File: config.mk
export PLATFORM = ihp-sg13g2
export DESIGN_NAME = word_sum_sched_flat
export DESIGN_NICKNAME = d
export VERILOG_FILES = /design/src/rtl/word_sum_pkg.sv /design/src/rtl/word_sum_sched_if.sv /design/src/rtl/rr_arbiter.sv /design/src/rtl/word_sum.sv /design/src/rtl/word_sum_sched.sv /design/src/flat_wrapper.sv
export SDC_FILE = /design/constraint.sdc
export NUM_CORES = 1
export LEC_CHECK = 0
export BUFFER_PORTS_ARGS = -buffer_cell sg13g2_buf_2
export CAP_MARGIN = 20
export CORE_MARGIN = 25
export CORE_UTILIZATION = 55
export CTS_BUF_LIST = sg13g2_buf_4 sg13g2_buf_8
export CTS_CLUSTER_SIZE = 7
export DETAILED_ROUTE_END_ITERATION = 10
export GPL_ROUTABILITY_DRIVEN = 0
export HOLD_SLACK_MARGIN = 0.12
export PLACE_DENSITY = 0.82
export SLEW_MARGIN = 0
export SYNTH_ARGS = -nofsm -noshare
export SYNTH_HDL_FRONTEND = slang
export SYNTH_HIERARCHICAL = 1
export SYNTH_SLANG_ARGS = --single-unit
File: constraint.sdc
create_clock -name clk -period 5.1 [get_ports clk]
set_input_delay 0.255 -clock clk [delete_from_list [all_inputs] [get_ports clk]]
set_output_delay 0.255 -clock clk [all_outputs]
set_load 0.01 [all_outputs]
File: src/rtl/word_sum_pkg.sv
// Shared types and helpers for the word_sum scheduler: digit/sum widths, result state, ID width.
package word_sum_pkg;

   localparam int unsigned DIGIT_W = 2;
   localparam int unsigned SUM_W   = 10;
   localparam int unsigned MAX_N   = 99;

   typedef logic [SUM_W-1:0] sum_t;

   typedef enum logic {
      EMPTY = 1'b0,
      FULL  = 1'b1
   } res_state_t;

   // Requester index width; a single requester still gets a 1-bit ID.
   function automatic int unsigned id_w(int unsigned n);
      return (n <= 1) ? 1 : 32'($clog2(n));
   endfunction

endpackage

File: src/rtl/word_sum_sched_if.sv
// Requester and result handshake bundle between the requesters/consumer and the scheduler.
interface word_sum_sched_if
   import word_sum_pkg::*;
#(
   parameter int unsigned N       = 4,
   parameter int unsigned NUM_REQ = 4
);
   localparam int unsigned ID_W   = id_w(NUM_REQ);
   localparam int unsigned WORD_W = DIGIT_W * N;

   logic [NUM_REQ-1:0]        req_valid;
   logic [NUM_REQ*WORD_W-1:0] req_word;
   logic [NUM_REQ-1:0]        req_ready;
   logic                      res_valid;
   logic                      res_ready;
   sum_t                      res_sum;
   logic [ID_W-1:0]           res_id;

   modport master (
      output req_valid, req_word, res_ready,
      input  req_ready, res_valid, res_sum, res_id
   );

   modport slave (
      input  req_valid, req_word, res_ready,
      output req_ready, res_valid, res_sum, res_id
   );
endinterface

File: src/rtl/rr_arbiter.sv
// Round-robin arbiter: grants the first requester at or after ptr, wrapping at NUM_REQ-1.
module rr_arbiter
   import word_sum_pkg::*;
#(
   parameter  int unsigned NUM_REQ = 4,
   localparam int unsigned ID_W    = id_w(NUM_REQ)
) (
   input  logic [NUM_REQ-1:0] req,
   input  logic [ID_W-1:0]    ptr,
   output logic [NUM_REQ-1:0] gnt,
   output logic [ID_W-1:0]    gnt_idx
);

   logic [ID_W-1:0] idx;
   logic            found;

   always_comb begin
      gnt     = '0;
      gnt_idx = '0;
      found   = 1'b0;
      idx     = '0;
      for (int unsigned i = 0; i < NUM_REQ; i++) begin
         idx = ID_W'((32'(ptr) + i) % NUM_REQ);
         if (!found && req[idx]) begin
            found    = 1'b1;
            gnt[idx] = 1'b1;
            gnt_idx  = idx;
         end
      end
   end

endmodule

File: src/rtl/word_sum.sv
// Combinational digit sum of an N-digit word of 2-bit digits.
module word_sum
   import word_sum_pkg::*;
#(
   parameter int unsigned N = 4
) (
   input  logic [DIGIT_W*N-1:0] word,
   output sum_t                 sum
);

   always_comb begin
      sum = '0;
      for (int unsigned i = 0; i < N; i++) begin
         sum = sum + SUM_W'(word[i*DIGIT_W +: DIGIT_W]);
      end
   end

endmodule

File: src/rtl/word_sum_sched.sv
// Shares one word_sum datapath among NUM_REQ requesters via round-robin grant;
// results are registered with the requester ID behind a valid/ready port.
module word_sum_sched
   import word_sum_pkg::*;
#(
   parameter int unsigned N       = 4,
   parameter int unsigned NUM_REQ = 4,
   parameter int unsigned CNT_W   = 16
) (
   input  logic             clk,
   input  logic             rst_n,
   word_sum_sched_if.slave  bus,
   output logic [CNT_W-1:0] word_cnt
);

   localparam int unsigned ID_W   = id_w(NUM_REQ);
   localparam int unsigned WORD_W = DIGIT_W * N;

   res_state_t           state;
   sum_t                 sum_q;
   logic [ID_W-1:0]      id_q;
   logic [ID_W-1:0]      ptr;
   logic [CNT_W-1:0]     cnt_q;

   logic [NUM_REQ-1:0]   gnt;
   logic [ID_W-1:0]      gnt_idx;
   logic [WORD_W-1:0]    sel_word;
   sum_t                 sel_sum;
   logic                 can_accept;
   logic                 accept;

   rr_arbiter #(.NUM_REQ(NUM_REQ)) u_arb (
      .req     (bus.req_valid),
      .ptr     (ptr),
      .gnt     (gnt),
      .gnt_idx (gnt_idx)
   );

   assign sel_word = bus.req_word[32'(gnt_idx)*WORD_W +: WORD_W];

   word_sum #(.N(N)) u_sum (
      .word (sel_word),
      .sum  (sel_sum)
   );

   // Output register empty or draining this cycle frees the datapath.
   assign can_accept    = (state == EMPTY) || bus.res_ready;
   assign bus.req_ready = (rst_n && can_accept) ? gnt : '0;
   assign accept        = |bus.req_ready;

   always_ff @(posedge clk) begin
      if (!rst_n) begin
         state <= EMPTY;
         sum_q <= '0;
         id_q  <= '0;
         ptr   <= '0;
         cnt_q <= '0;
      end else begin
         case (state)
            EMPTY: if (accept) state <= FULL;
            FULL:  if (bus.res_ready && !accept) state <= EMPTY;
            default: state <= EMPTY;
         endcase
         if (accept) begin
            sum_q <= sel_sum;
            id_q  <= gnt_idx;
            ptr   <= (32'(gnt_idx) == NUM_REQ - 1) ? '0 : gnt_idx + ID_W'(1);
            if (cnt_q != '1) cnt_q <= cnt_q + CNT_W'(1);
         end
      end
   end

   assign bus.res_valid = (state == FULL);
   assign bus.res_sum   = sum_q;
   assign bus.res_id    = id_q;
   assign word_cnt      = cnt_q;

endmodule
File: src/flat_wrapper.sv
// flat-port wrapper written by rule: the top's interface ports become plain ports
module word_sum_sched_flat import word_sum_pkg::*;
#(
   parameter int unsigned N       = 4,
   parameter int unsigned NUM_REQ = 4,
   parameter int unsigned CNT_W   = 16
)
  (clk, rst_n, word_cnt, bus_req_valid, bus_req_word, bus_res_ready, bus_req_ready, bus_res_valid, bus_res_sum, bus_res_id);
  word_sum_sched_if #(.N(N), .NUM_REQ(NUM_REQ)) bus_i ();
  input  logic clk;
  input  logic rst_n;
  output logic [CNT_W-1:0] word_cnt;
  input wire logic [$bits(bus_i.req_valid)-1:0] bus_req_valid;
  input wire logic [$bits(bus_i.req_word)-1:0] bus_req_word;
  input wire logic [$bits(bus_i.res_ready)-1:0] bus_res_ready;
  output wire logic [$bits(bus_i.req_ready)-1:0] bus_req_ready;
  output wire logic [$bits(bus_i.res_valid)-1:0] bus_res_valid;
  output wire logic [$bits(bus_i.res_sum)-1:0] bus_res_sum;
  output wire logic [$bits(bus_i.res_id)-1:0] bus_res_id;
  assign bus_i.req_valid = bus_req_valid;
  assign bus_i.req_word = bus_req_word;
  assign bus_i.res_ready = bus_res_ready;
  assign bus_req_ready = bus_i.req_ready;
  assign bus_res_valid = bus_i.res_valid;
  assign bus_res_sum = bus_i.res_sum;
  assign bus_res_id = bus_i.res_id;
  word_sum_sched #(.N(N), .NUM_REQ(NUM_REQ), .CNT_W(CNT_W)) u_core (.clk(clk), .rst_n(rst_n), .bus(bus_i), .word_cnt(word_cnt));
endmodule
Word-level counts from Yosys, hierarchy flattened
Index checks and enable logic that the tools add are counted.

Logic and storage cells: 76. Output and inout bits: 33. Register bits after elaboration: 31. Input port bits: 39.

$add $sub $neg: 8. Equality and inequality tests: 2. Magnitude comparators: 8. Bitwise logic cells: 4. Mux-type cells: 32. Reduce and logical (&&, ||, !) cells: 16. Shift operators: 1.

Operators by type and width (count): $shiftx A32 B6 Y8 (1); $mux W4 (5); $add A16 B1 Y16 const B (1); $ne A16 B16 Y1 const B (1); $mux W1 (13); $lt A2 B3 Y1 const B (4); $or A4 B4 Y4 (3); $mux W2 (5); $logic_and A1 B1 Y1 (9); $bmux W1 S2 (4); $demux W1 S2 (4); $ge A2 B1 Y1 const B (4); $add A4 B2 Y5 (1); $add A2 B1 Y2 const B (2); $add A2 B2 Y2 const B (2); $add A3 B2 Y4 (1); $logic_not A1 Y1 (4); $reduce_or A4 Y1 (1); $add A2 B2 Y3 (1); $eq A2 B2 Y1 const B (1); $pmux W1 S2 (1); $reduce_and A2 Y1 (1); $logic_or A1 B1 Y1 (1); $not A1 Y1 (1).

Longest topological paths before layout
Gate-level depths: netlist of the first run.

Word-level depth: 18. Mapped depth: 13. Depth with buffers taken out: 11.

Cells and area by module
The synthesis of the first run kept the hierarchy.

By module, submodules not included: word_sum_sched (area each 3255.0 um2, times used 1, cells an instance 195, sequential area each 1518.7 um2); word_sum (area each 636.7 um2, times used 1, cells an instance 63, sequential area each 0.0 um2); rr_arbiter (area each 326.5 um2, times used 1, cells an instance 31, sequential area each 0.0 um2).

Least setup slack after synthesis of the first run
No wires, ideal clock.

Path type: reg-to-reg. Start point: register u_core.ptr[1]. End point: register u_core.sum_q[2] (netlist: u_core/bus.res_sum[2]). Clock period less this slack: 2.225 ns. Library setup time: 0.126 ns. Data required time: 4.974 ns. Cell stages (with the launch flop): 14. Setup slack: 2.875 ns. Arrival: 2.099 ns. Path buffers: 2. Path through: dfrbpq_1 -> buf_16 -> mux2_1 -> nor2_1 -> a221oi_1 -> buf_1 -> mux4_1 -> nand2_2 -> a221oi_1 -> nor3_1 -> or4_1 -> a21oi_2 -> nand2_1 -> a21oi_1.

Longest elaborated chain between the ends: 16. Elaborated cells on any way between the ends: 57. Those cells by class: add/sub (6); order compare (8); shift (1); mux (28); bitwise (3); reduce/logical (11).

Ends and longest elaborated chain: start: declaration (line word_sum_sched.sv:22) `logic [ID_W-1:0] ptr;`; start signal: assignment (line word_sum_sched.sv:67) `ptr <= (32'(gnt_idx) == NUM_REQ - 1) ? '0 : gnt_idx + ID_W'(1);`; branches (longest 11 deep; another with $add A2 B1 Y2); $mux W2 (*) (line rr_arbiter.sv:24) `if (!found && req[idx]) begin`; via u_core.gnt_idx[0] (line word_sum_sched.sv:26) `logic [ID_W-1:0] gnt_idx;`; $shiftx A32 B6 Y8 (*) (line word_sum_sched.sv:39) `assign sel_word = bus.req_word[32'(gnt_idx)*WORD_W +: WORD_W];`; via u_core.sel_word[2] (line word_sum_sched.sv:27) `logic [WORD_W-1:0] sel_word;`; $add A2 B2 Y3 (*) (line word_sum.sv:14) `sum = sum + SUM_W'(word[i*DIGIT_W +: DIGIT_W]);`; $add A3 B2 Y4 (*) (line word_sum.sv:14); $add A4 B2 Y5 (*) (line word_sum.sv:14); via u_core.sel_sum[2] (line word_sum_sched.sv:28) `sum_t sel_sum;`; end signal: assignment (line word_sum_sched.sv:65) `sum_q <= sel_sum;`; end: declaration (line word_sum_sched.sv:20) `sum_t sum_q;`.

Mark *: on every way through the listed nets, which the timed path passes. The select of a mux whose other input is x is not followed. A chain may end at the register's enable or synchronous reset.

Worst setup path in the final report of the first run
Start point: register u_core.ptr[0]. End point: register u_core.sum_q[2] (netlist: u_core/bus.res_sum[2]).

The elaborated chain is that of the path after synthesis.

==> metrics.txt, run 1 <==
status=completed; row cnt=22; Leakage Power=0.154 µW; Area growth, synth to finish=22.9%; Hold WS=0.234 ns; drt total wl=9290 µm; Global Route Metal3 Usage=about a tenth; Max FO, Critical Path=8; Longest Clk Path Bufs=2; First DRT Iteration DRCs=~150; routed len/inst=around 23 µm; CORE AREA=a little over 7000 µm²; FF-to-FF setup slack=roughly 2.5 ns; Hold/Removal Path Class=input port to register; Post-CTS Setup Repair Bufs=0; top cells by count, synth=nand2_1, dfrbpq_1, nor2_1; DR pass1 iterations=4; Die X=138 µm; CTS tree=done; FILL cells=between 300 and 400; clock skew after layout=0.00388 ns; max-cap viol count=0; Data required, critical path=about 5.2 ns; layout cell share with drive strength beyond 1=between 20% and 30%; top-area cell type share of the netlist area=36.0%; Metal4 global-route usage=0%; Setup CP Type=register to register; syn avg cell area=~15 µm²; Seq/Total Area, Yosys=36.0%; I/O pin total=roughly 70; Clock transition at path regs=0.04 ns; first-pass GRT wire length=14,600 µm; Synth Register Bits=31; RSZ-0062 raised after global routing=false; DR vias/cell=~5.8; FMAX=383 MHz; Final min period=about 2.6 ns; GRT Metal2 Usage=between 15 and 20%; CP Cell Sequence=buf_1, mux2_1, nor2_1, a221oi_1, buf_1, mux4_1, nand2_2, a221oi_1, a221oi_1, or4_1, a21oi_2, nand2_1, a21oi_1; DRC violation count after routing=0; ANT nets after route=0; Critical Path Max Stage Delay=~0.37 ns; vias in the first global route=about 2,300; area leader, netlist=dfrbpq_1; Top FF cell, synth=dfrbpq_1; Overall Global Routing Usage=roughly 6.6%; clock root buffer=buf_4; Setup Viol. Count Final=0; # clock sinks=31; Non-Filler Instances=401; CTS Buf Count=9; Die Footprint=roughly 19,000 µm²; Hold Vio Cnt, Final=0; PwrDens=between 100 and 150 nW/µm²; setup_tns=0 ns; GRT Residual Overflow=0; # diodes=0; mapped cell area=between 4000 and 5000 µm²; final instance area=just over 5000 µm²; DR vias=2,307; Synthesis Warnings=6; Post-Syn Instances=289; HPWL Detailed=about 7600 µm; PostCTS Resize Cnt=0; CP Launch Point=u_core/ptr[0]; pins over their fanout limit=0; largest net degree at the start of global routing=9; Clk Latency, worst-skew pair=0.22 ns; Post-CTS Hold Buffers=0; r2r startpoint=u_core/ptr[0]; most common cell in the netlist=nand2_1; Worst slew margin=between 80% and 90%; total power=between 600 and 700 µW; CP Capture Point=u_core/bus.res_sum[2]; worst slew pin tran=between 0.4 and 0.5 ns; Well Taps=0; placed cells=roughly 400; GRT busiest layer=Metal2; Critical-path top delay cell=buf_1; R2R cell count=13; Critical Path AT=2.70 ns; Crit path max-delay family=compound AO/OA/AOI/OAI gates; initial antenna violation count=0; most used cell, CP=a221oi_1; period utilisation layout=51.1%; Slew Viols, Final=0; type of origin of the critical path=register; CTS H-Tree Depth=3; NumNets Final=approximately 440; post-synth cell types=36; WP depth=13; WP buf/inv=2; endpoint type of the worst setup path=register; Initial Util=between 50% and 60%; IO buf count=71; Max rail drop VDD=between 1000 and 1500 µV; reg2reg end=u_core/bus.res_sum[2]; ranking of synthesized cells by area=dfrbpq_1, mux4_1, nand2_1, nor2_1, a21oi_1; DIE HEIGHT=approximately 140 µm; Post-Place Cell Area=between 5000 and 6000 µm²
==> layout make-up <==
cell class | instances | area, µm² | area share (%)
multi-input combinational | 220 | 2410 | 46.5
clock buffer | 9 | 131 | 2.52
tie | 37 | 269 | 5.18
timing repair buffer | 87 | 760 | 14.7
inverter | 16 | 88.9 | 1.72
clock inverter | 1 | 5.44 | 0.105
sequential | 31 | 1520 | 29.3
==> per-layer routing <==
layer | share of wire (%) | wire, µm
Metal5 | 0 | 0
Metal4 | 2.2 | 204
Metal3 | 47 | 4340
Metal2 | 51 | 4740
==> worst min path at each step <==
stage / cells past startpoint / endpoint / slack, ns / startpoint
3_3_place_gp: 2 / u_core/bus.res_sum[3] / 0.29 / u_core/bus.res_sum[3]
3_5_place_dp: 2 / u_core/bus.res_sum[3] / 0.29 / u_core/bus.res_sum[3]
5_1_grt: 3 / u_core/ptr[0] / 0.23 / rst_n
6_report: 3 / u_core/ptr[0] / 0.23 / rst_n
4_1_cts: 3 / u_core/ptr[0] / 0.23 / rst_n
2_1_floorplan: 2 / u_core/bus.res_sum[2] / 0.30 / u_core/bus.res_sum[2]
==> placed cells by master (no fill, tap or decap), drive strengths merged, types with 6 or more instances in the layout <==
cell type and n:
mux4 8, a22oi 7, nor2 31, nand4 10, buf 96, o21ai 13, a21oi 25, dfrbpq 31
tiehi 31, nand2 37, tielo 6, inv 17, and2 16, mux2 11, nor3 15
==> cell families after synthesis <==
kind of cell           count (synthesis)  share of synthesized area, %
AO/OA/AOI/OAI                         55                          13.3
XOR/XNOR                               9                          3.10
buffers and inverters                 36                          6.50
flip-flops                            31                          36.0
multiplexers                          19                          12.0
other                                  2                         0.344
AND/OR/NAND/NOR                      137                          28.8
==> sequential cells by signal (all words and copies together), names as in the netlist <==
register              cells
u_core/bus.res_id         2
u_core/bus.res_sum       10
u_core/bus.res_valid      1
u_core/ptr                2
u_core/word_cnt          16
==> worst reg2reg max path: cells and delay by family, from the launching register on <==
| family | cells | stage delay [ns] |
|---|---|---|
| buffers and inverters | 2 | 0.53 |
| and+or+nand+nor | 4 | 0.42 |
| AOI/OAI and AO/OA | 5 | 0.82 |
| muxes | 2 | 0.49 |
| DFF | 1 | 0.20 |
==> report_power, final <==
group | internal [µW] | switching [µW]
combinational | 89.9 | 101
clock | 64.9 | 55.3
sequential | 351 | 7.86
==> metrics by stage <==
| step | util, % | setup slack (ns) |
|---|---|---|
| after floorplan | - | 2.88 |
| after global placement | 69.9 | 2.60 |
| after detailed placement | 69.9 | 2.49 |
| after CTS | 71.7 | 2.51 |
| after global routing | 71.7 | 2.25 |
| final | 71.7 | 2.49 |
No activity file was read; power rests on OpenSTA's default activity.
==> inputs of run 2 (changes only) <==
--- a/config.mk
+++ b/config.mk
@@ -5,16 +5,17 @@
 export SDC_FILE = /design/constraint.sdc
 export NUM_CORES = 1
 export LEC_CHECK = 0
+export ABC_AREA = 1
 export BUFFER_PORTS_ARGS = -buffer_cell sg13g2_buf_2
 export CAP_MARGIN = 20
 export CORE_MARGIN = 25
-export CORE_UTILIZATION = 55
+export CORE_UTILIZATION = 51
 export CTS_BUF_LIST = sg13g2_buf_4 sg13g2_buf_8
 export CTS_CLUSTER_SIZE = 7
 export DETAILED_ROUTE_END_ITERATION = 10
 export GPL_ROUTABILITY_DRIVEN = 0
 export HOLD_SLACK_MARGIN = 0.12
-export PLACE_DENSITY = 0.82
+export PLACE_DENSITY = 0.8
 export SLEW_MARGIN = 0
 export SYNTH_ARGS = -nofsm -noshare
 export SYNTH_HDL_FRONTEND = slang
==> constraint.sdc (replaced) <==
create_clock -name clk -period 2.12 [get_ports clk]
set_input_delay 0.106 -clock clk [delete_from_list [all_inputs] [get_ports clk]]
set_output_delay 0.106 -clock clk [all_outputs]
set_load 0.01 [all_outputs]
==> metrics.txt, run 2 <==
final worst setup slack=-0.0389 ns (-2.53 ns); status=finished with violations; Post-Syn Instances=352 (+22%); # diodes=0 (unchanged); row cnt=24 (+9.1%); FILL cells=410 (+16%); vias in the first global route=2,540 (+10%); drt total wl=9790 µm (+5.4%); layout cell share with drive strength beyond 1=34.5% (+13 points); Setup Viol. Count Final=3 (+3); Die X=143 µm (+4.2%); Clock transition at path regs=0.04 ns (about the same); routed len/inst=19.5 µm (-16%); GRT Residual Overflow=0 (unchanged); DP Worst Slack=-0.0850 ns (-2.57 ns); first-pass GRT wire length=14,900 µm (+2.1%); most common cell after layout, fill and taps aside=buf_2; CTS tree=done; Synthesis Warnings=6 (unchanged); placed cells=467 (+19%); Die Footprint=20,600 µm² (+8.6%); ranking of synthesized cells by area=dfrbpq_1, nand2_1, a21oi_1, nand3_1, nand2_2; top cells by count, synth=nand2_1, a21oi_1, nand3_1; DRC violation count after routing=0 (unchanged); NumNets Final=541 (+23%); Metal4 routed WL=344 µm (+69%); DR vias/cell=5.26 (-8.6%); syn avg cell area=12.6 µm² (-13%); Data required, critical path=2.21 ns (-2.98 ns); routed length on Metal2=5220 µm (+10%); Critical Path AT=2.25 ns (-0.45 ns); CORE AREA=8400 µm² (+16%); endpoint type of the worst setup path=register; CTS Buf Count=9 (unchanged); Register Area=1520 µm² (+0.24%); Worst slew margin=90.8% (+10 points); Non-Filler Instances=501 (+25%); post-synth cell types=28 (-22%); max reg flops=16 (unchanged); Metal3 routed WL=4230 µm (-2.6%); Initial Util=52.9% (-5.5 points); I/O pin total=72 (unchanged); max-cap viol count=0 (unchanged); area leader, netlist=dfrbpq_1; mapped cell area=4450 µm² (+5.4%); clock skew after layout=0.00330 ns (-0.000581 ns); worst slew pin tran=0.232 ns (-0.250 ns); Hold Vio Cnt, Final=0 (unchanged); ANT nets after route=0 (unchanged); Max FO, Critical Path=7 (-1); Clk Latency, worst-skew pair=0.21 ns (about the same); Area growth, synth to finish=33.0%; RSZ-0062 raised after global routing=true; Overall Global Routing Usage=6.45% (-0.20 points); period utilisation layout=102% (+51 points); pins over their fanout limit=0 (unchanged); area of the multi-input gates=2560 µm² (+6.1%); Top FF cell, synth=dfrbpq_1; DIE HEIGHT=143 µm (+4.2%); Setup CP Type=register to register; Hold/Removal Path Class=register to register; Well Taps=0 (unchanged); top-area cell type share of the netlist area=34.2% (-1.8 points); most common cell in the netlist=nand2_1; DR pass1 iterations=4 (unchanged); most frequent cells in the layout=buf_2, nand2_1, buf_1; Seq/Total Area, Yosys=34.2% (-1.8 points); CTS H-Tree Depth=3 (unchanged); type of origin of the critical path=register; Synth Register Bits=31 (unchanged); initial antenna violation count=0 (unchanged); Util after Layout=70.3% (-1.4 points); IO buf count=71 (unchanged); Final min period=2.16 ns (-0.449 ns); Slew Viols, Final=0 (unchanged); First DRT Iteration DRCs=205 (+40%); Longest Clk Path Bufs=2 (unchanged); # clock sinks=31 (unchanged); setup_tns=-0.0928 ns (-0.0928 ns); FMAX=463 MHz (+21%); failing checks=setup timing; clock root buffer=buf_4; largest net degree at the start of global routing=9 (unchanged); HPWL Detailed=7780 µm (+1.9%); DR vias=2,633 (+14%)
## run 2: changes by cell type after synthesis, moves of 16 or more
cell	previous run	this run
nand3_1	3	32
nand2_1	36	54
nand2_2	1	24
and2_1	16	0
nor2_2	0	21
inv_1	15	31
a21oi_1	24	40
## run 2: per-layer routing
| metal | share of wire [%] | track usage [%] | vias up |
|---|---|---|---|
| Metal5 | 0 | 0 | - |
| Metal3 | 43 | 10.3 | 71 |
| Metal4 | 3.5 | 0 | 0 |
| Metal1 | - | - | 1422 |
| Metal2 | 53 | 16.2 | 1140 |
## run 2: stage by stage
| step | area (µm²) | hold slack (ns) |
|---|---|---|
| final | 5910 | 0.316 |
| after global routing | 5910 | 0.343 |
| after CTS | 5650 | 0.321 |
| after detailed placement | 5420 | 0.311 |
| after global placement | 5420 | 0.306 |
| after floorplan | 4700 | 0.259 |
## run 2: critical path: stages, from the launching register on
cell,delay (ns)
dfrbpq_2,0.23
buf_8,0.10
nand2_1,0.04
nand2_1,0.09
nand2_2,0.06
nand2_2,0.10
nor2b_2,0.12
nand3_1,0.10
nand3_1,0.09
buf_2,0.12
buf_2,0.09
a21oi_1,0.04
a22oi_1,0.17
nand2_2,0.10
nand2_2,0.06
nand3_1,0.15
nand2_2,0.06
nand2_1,0.07
nand2_1,0.04
nand2_1,0.06
nand2_2,0.04
inv_2,0.03
a21oi_2,0.05
## run 2: cells by family after synthesis
| kind of cell | after synthesis | synth area share [%] |
|---|---|---|
| simple gates | 177 | 35.4 |
| compound gates | 65 | 13.6 |
| buf+inv | 56 | 9.67 |
| flops | 31 | 34.2 |
| xor+xnor | 21 | 6.86 |
| other cells | 2 | 0.327 |
## run 2: area by class of cell
| class | count | share of cell area, % |
|---|---|---|
| multi-input cells | 263 | 43.3 |
| flip-flops and latches | 31 | 25.8 |
| repair buffers | 124 | 20.2 |
| tie cells | 37 | 4.54 |
| inverters | 36 | 3.96 |
| clock buffers | 9 | 2.21 |
| clock inverters | 1 | 0.0921 |
## run 2: worst paths after layout
| check | from | to | slack (ns) | cells after the start |
|---|---|---|---|---|
| setup / recovery | u_core/ptr[0] | u_core/bus.res_sum[2] | -0.04 | 22 |
| hold / removal | u_core/word_cnt[3] | u_core/word_cnt[3] | 0.32 | 2 |
| setup reg to reg | u_core/ptr[0] | u_core/bus.res_sum[2] | -0.04 | 22 |
| hold reg to reg | u_core/word_cnt[3] | u_core/word_cnt[3] | 0.32 | 2 |
## run 2: what timing repair did
action | in CTS | in global routing
hold buffers | 2 | 0
hold endpoints to repair | 2 | 0
pin swaps | 7 | 25
setup endpoints to repair | 3 | 4
setup buffers | 7 | 15
resized for setup | 4 | 32
Power of run 2 is left out: the tool's default activity adds up to more than one toggle a clock period on the data nets, which glitch-free logic cannot reach.
==> inputs of run 3 (changes only) <==
--- a/config.mk
+++ b/config.mk
@@ -10,7 +10,7 @@
 export CAP_MARGIN = 20
 export CORE_MARGIN = 25
 export CORE_UTILIZATION = 51
-export CTS_BUF_LIST = sg13g2_buf_4 sg13g2_buf_8
+export CTS_BUF_LIST = sg13g2_buf_2
 export CTS_CLUSTER_SIZE = 7
 export DETAILED_ROUTE_END_ITERATION = 10
 export GPL_ROUTABILITY_DRIVEN = 0
==> metrics.txt, run 3 (synthesis results as in run 2) <==
final instance area=5890 µm² (-0.28%); DR vias/cell=5.21 (-0.78%); pins over their fanout limit=0 (unchanged); CTS Buf Count=9 (unchanged); FMAX=466 MHz (+0.58%); final worst setup slack=-0.0265 ns (+0.0125 ns); row cnt=24 (unchanged); HPWL Detailed=7780 µm (unchanged); period utilisation layout=101% (-0.59 points); Max FO, Critical Path=8 (+1); Longest Clk Path Bufs=2 (unchanged); max-cap viol count=0 (unchanged); Die Footprint=20,600 µm² (unchanged); I/O pin total=72 (unchanged); RSZ-0062 raised after global routing=true; clock skew after layout=0.00597 ns (+0.00268 ns); most common cell after layout, fill and taps aside=buf_2; Initial Util=52.9% (unchanged); Setup Viol. Count Final=3 (unchanged); routed length on Metal2=5370 µm (+3.0%); failing checks=setup timing; most frequent cells in the layout=buf_2, nand2_1, buf_1; FILL cells=417 (+1.7%); max reg flops=16 (unchanged); Overall Global Routing Usage=6.41% (-0.040 points); placed cells=467 (unchanged); Final min period=2.15 ns (-0.0125 ns); Non-Filler Instances=503 (+0.40%); area of the multi-input gates=2560 µm² (+0.14%); DP Worst Slack=-0.0850 ns (unchanged); DR vias=2,623 (-0.38%); Clock transition at path regs=0.05 ns (about the same); Data required, critical path=2.23 ns (+0.02 ns); Clk Latency, worst-skew pair=0.23 ns (+0.02 ns); Hold/Removal Path Class=register to register; # clock sinks=31 (unchanged); routed len/inst=19.9 µm (+1.6%); clock root buffer=buf_2; GRT Residual Overflow=0 (unchanged); Well Taps=0 (unchanged); Post-Place Cell Area=5420 µm² (unchanged); NumNets Final=543 (+0.37%); CTS tree=done; CTS H-Tree Depth=3 (unchanged); endpoint type of the worst setup path=register; initial antenna violation count=0 (unchanged); Critical Path AT=2.26 ns (about the same); first-pass GRT wire length=14,900 µm (-0.19%); worst slew pin tran=0.210 ns (-0.0217 ns); ANT nets after route=0 (unchanged); # diodes=0 (unchanged); Register Area=1520 µm² (unchanged); Hold Vio Cnt, Final=0 (unchanged); vias in the first global route=2,535 (-0.20%); DR pass1 iterations=4 (unchanged); DRC violation count after routing=0 (unchanged); status=finished with violations; drt total wl=9990 µm (+2.0%); Metal3 routed WL=4260 µm (+0.80%); Worst slew margin=91.6% (+0.86 points); type of origin of the critical path=register; layout cell share with drive strength beyond 1=34.6% (+0.062 points); IO buf count=71 (unchanged); Slew Viols, Final=0 (unchanged); Area growth, synth to finish=32.6%; Setup CP Type=register to register; DIE HEIGHT=143 µm (unchanged); Metal4 routed WL=353 µm (+2.6%); largest net degree at the start of global routing=9 (unchanged); First DRT Iteration DRCs=202 (-1.5%); Die X=143 µm (unchanged); CORE AREA=8400 µm² (unchanged)
==> run 3: cell count changes in the layout (fill, tap and decap cells not counted) <==
cell	change
buf_8	+1
nand2_2	+1
buf_4	-9
buf_1	+2
nand2_1	-1
buf_2	+8
==> run 3: final cells by class <==
| class | instances | share of cell area, % |
|---|---|---|
| inverter | 36 | 3.97 |
| tie | 37 | 4.56 |
| clock inverter | 1 | 0.0923 |
| sequential | 31 | 25.8 |
| multi-input combinational | 263 | 43.5 |
| timing repair buffer | 126 | 20.7 |
| clock buffer | 9 | 1.39 |
==> run 3: metal layers <==
| metal | vias up | share of wire (%) | track usage [%] |
|---|---|---|---|
| Metal5 | - | 0 | 0 |
| Metal4 | 0 | 3.5 | 0 |
| Metal3 | 77 | 43 | 10.2 |
| Metal2 | 1125 | 54 | 16.2 |
| Metal1 | 1421 | - | - |
==> run 3: critical path, stage by stage (launching register included) <==
cell and delay, ns:
dfrbpq_2 0.23, buf_8 0.10, nand2_1 0.05, nand2_2 0.08, nand2_2 0.06, nand2_2 0.11
inv_4 0.06, nand2_2 0.06, nor2b_2 0.09, nor2_2 0.07, buf_8 0.10, buf_2 0.10
a21oi_1 0.08, a22oi_1 0.17, nand2_2 0.11, inv_2 0.04, nand2_2 0.06, nand2_2 0.04
xor2_1 0.15, nor2_2 0.08, inv_2 0.03, nand2_2 0.05, nand2_2 0.04, inv_2 0.03
a21oi_2 0.05
==> run 3: per-stage QoR <==
step,utilization [%],setup TNS (ns),hold slack [ns]
floorplan,-,0,0.259
global placement,64.5,-0.00438,0.306
detailed placement,64.5,-0.156,0.311
CTS,66.5,0,0.324
global route,70.1,-0.555,0.348
finish,70.1,-0.0609,0.320
==> run 3: final timing paths <==
path / from / cells after the start / endpoint / slack, ns
worst min-delay path: u_core/word_cnt[3] / 2 / u_core/word_cnt[3] / 0.32
worst min register to register: u_core/word_cnt[3] / 2 / u_core/word_cnt[3] / 0.32
worst max-delay path: u_core/ptr[0] / 24 / u_core/bus.res_sum[2] / -0.03
worst max register to register: u_core/ptr[0] / 24 / u_core/bus.res_sum[2] / -0.03
==> run 3: repair_timing <==
action	in CTS	in global routing
setup buffers	5	19
gates cloned	0	0
pin swaps	7	23
hold buffers	2	0
endpoints found under the hold margin	2	0
gates resized for setup	4	34
setup endpoints to repair	3	3
Power of run 3 is left out for the same reason.
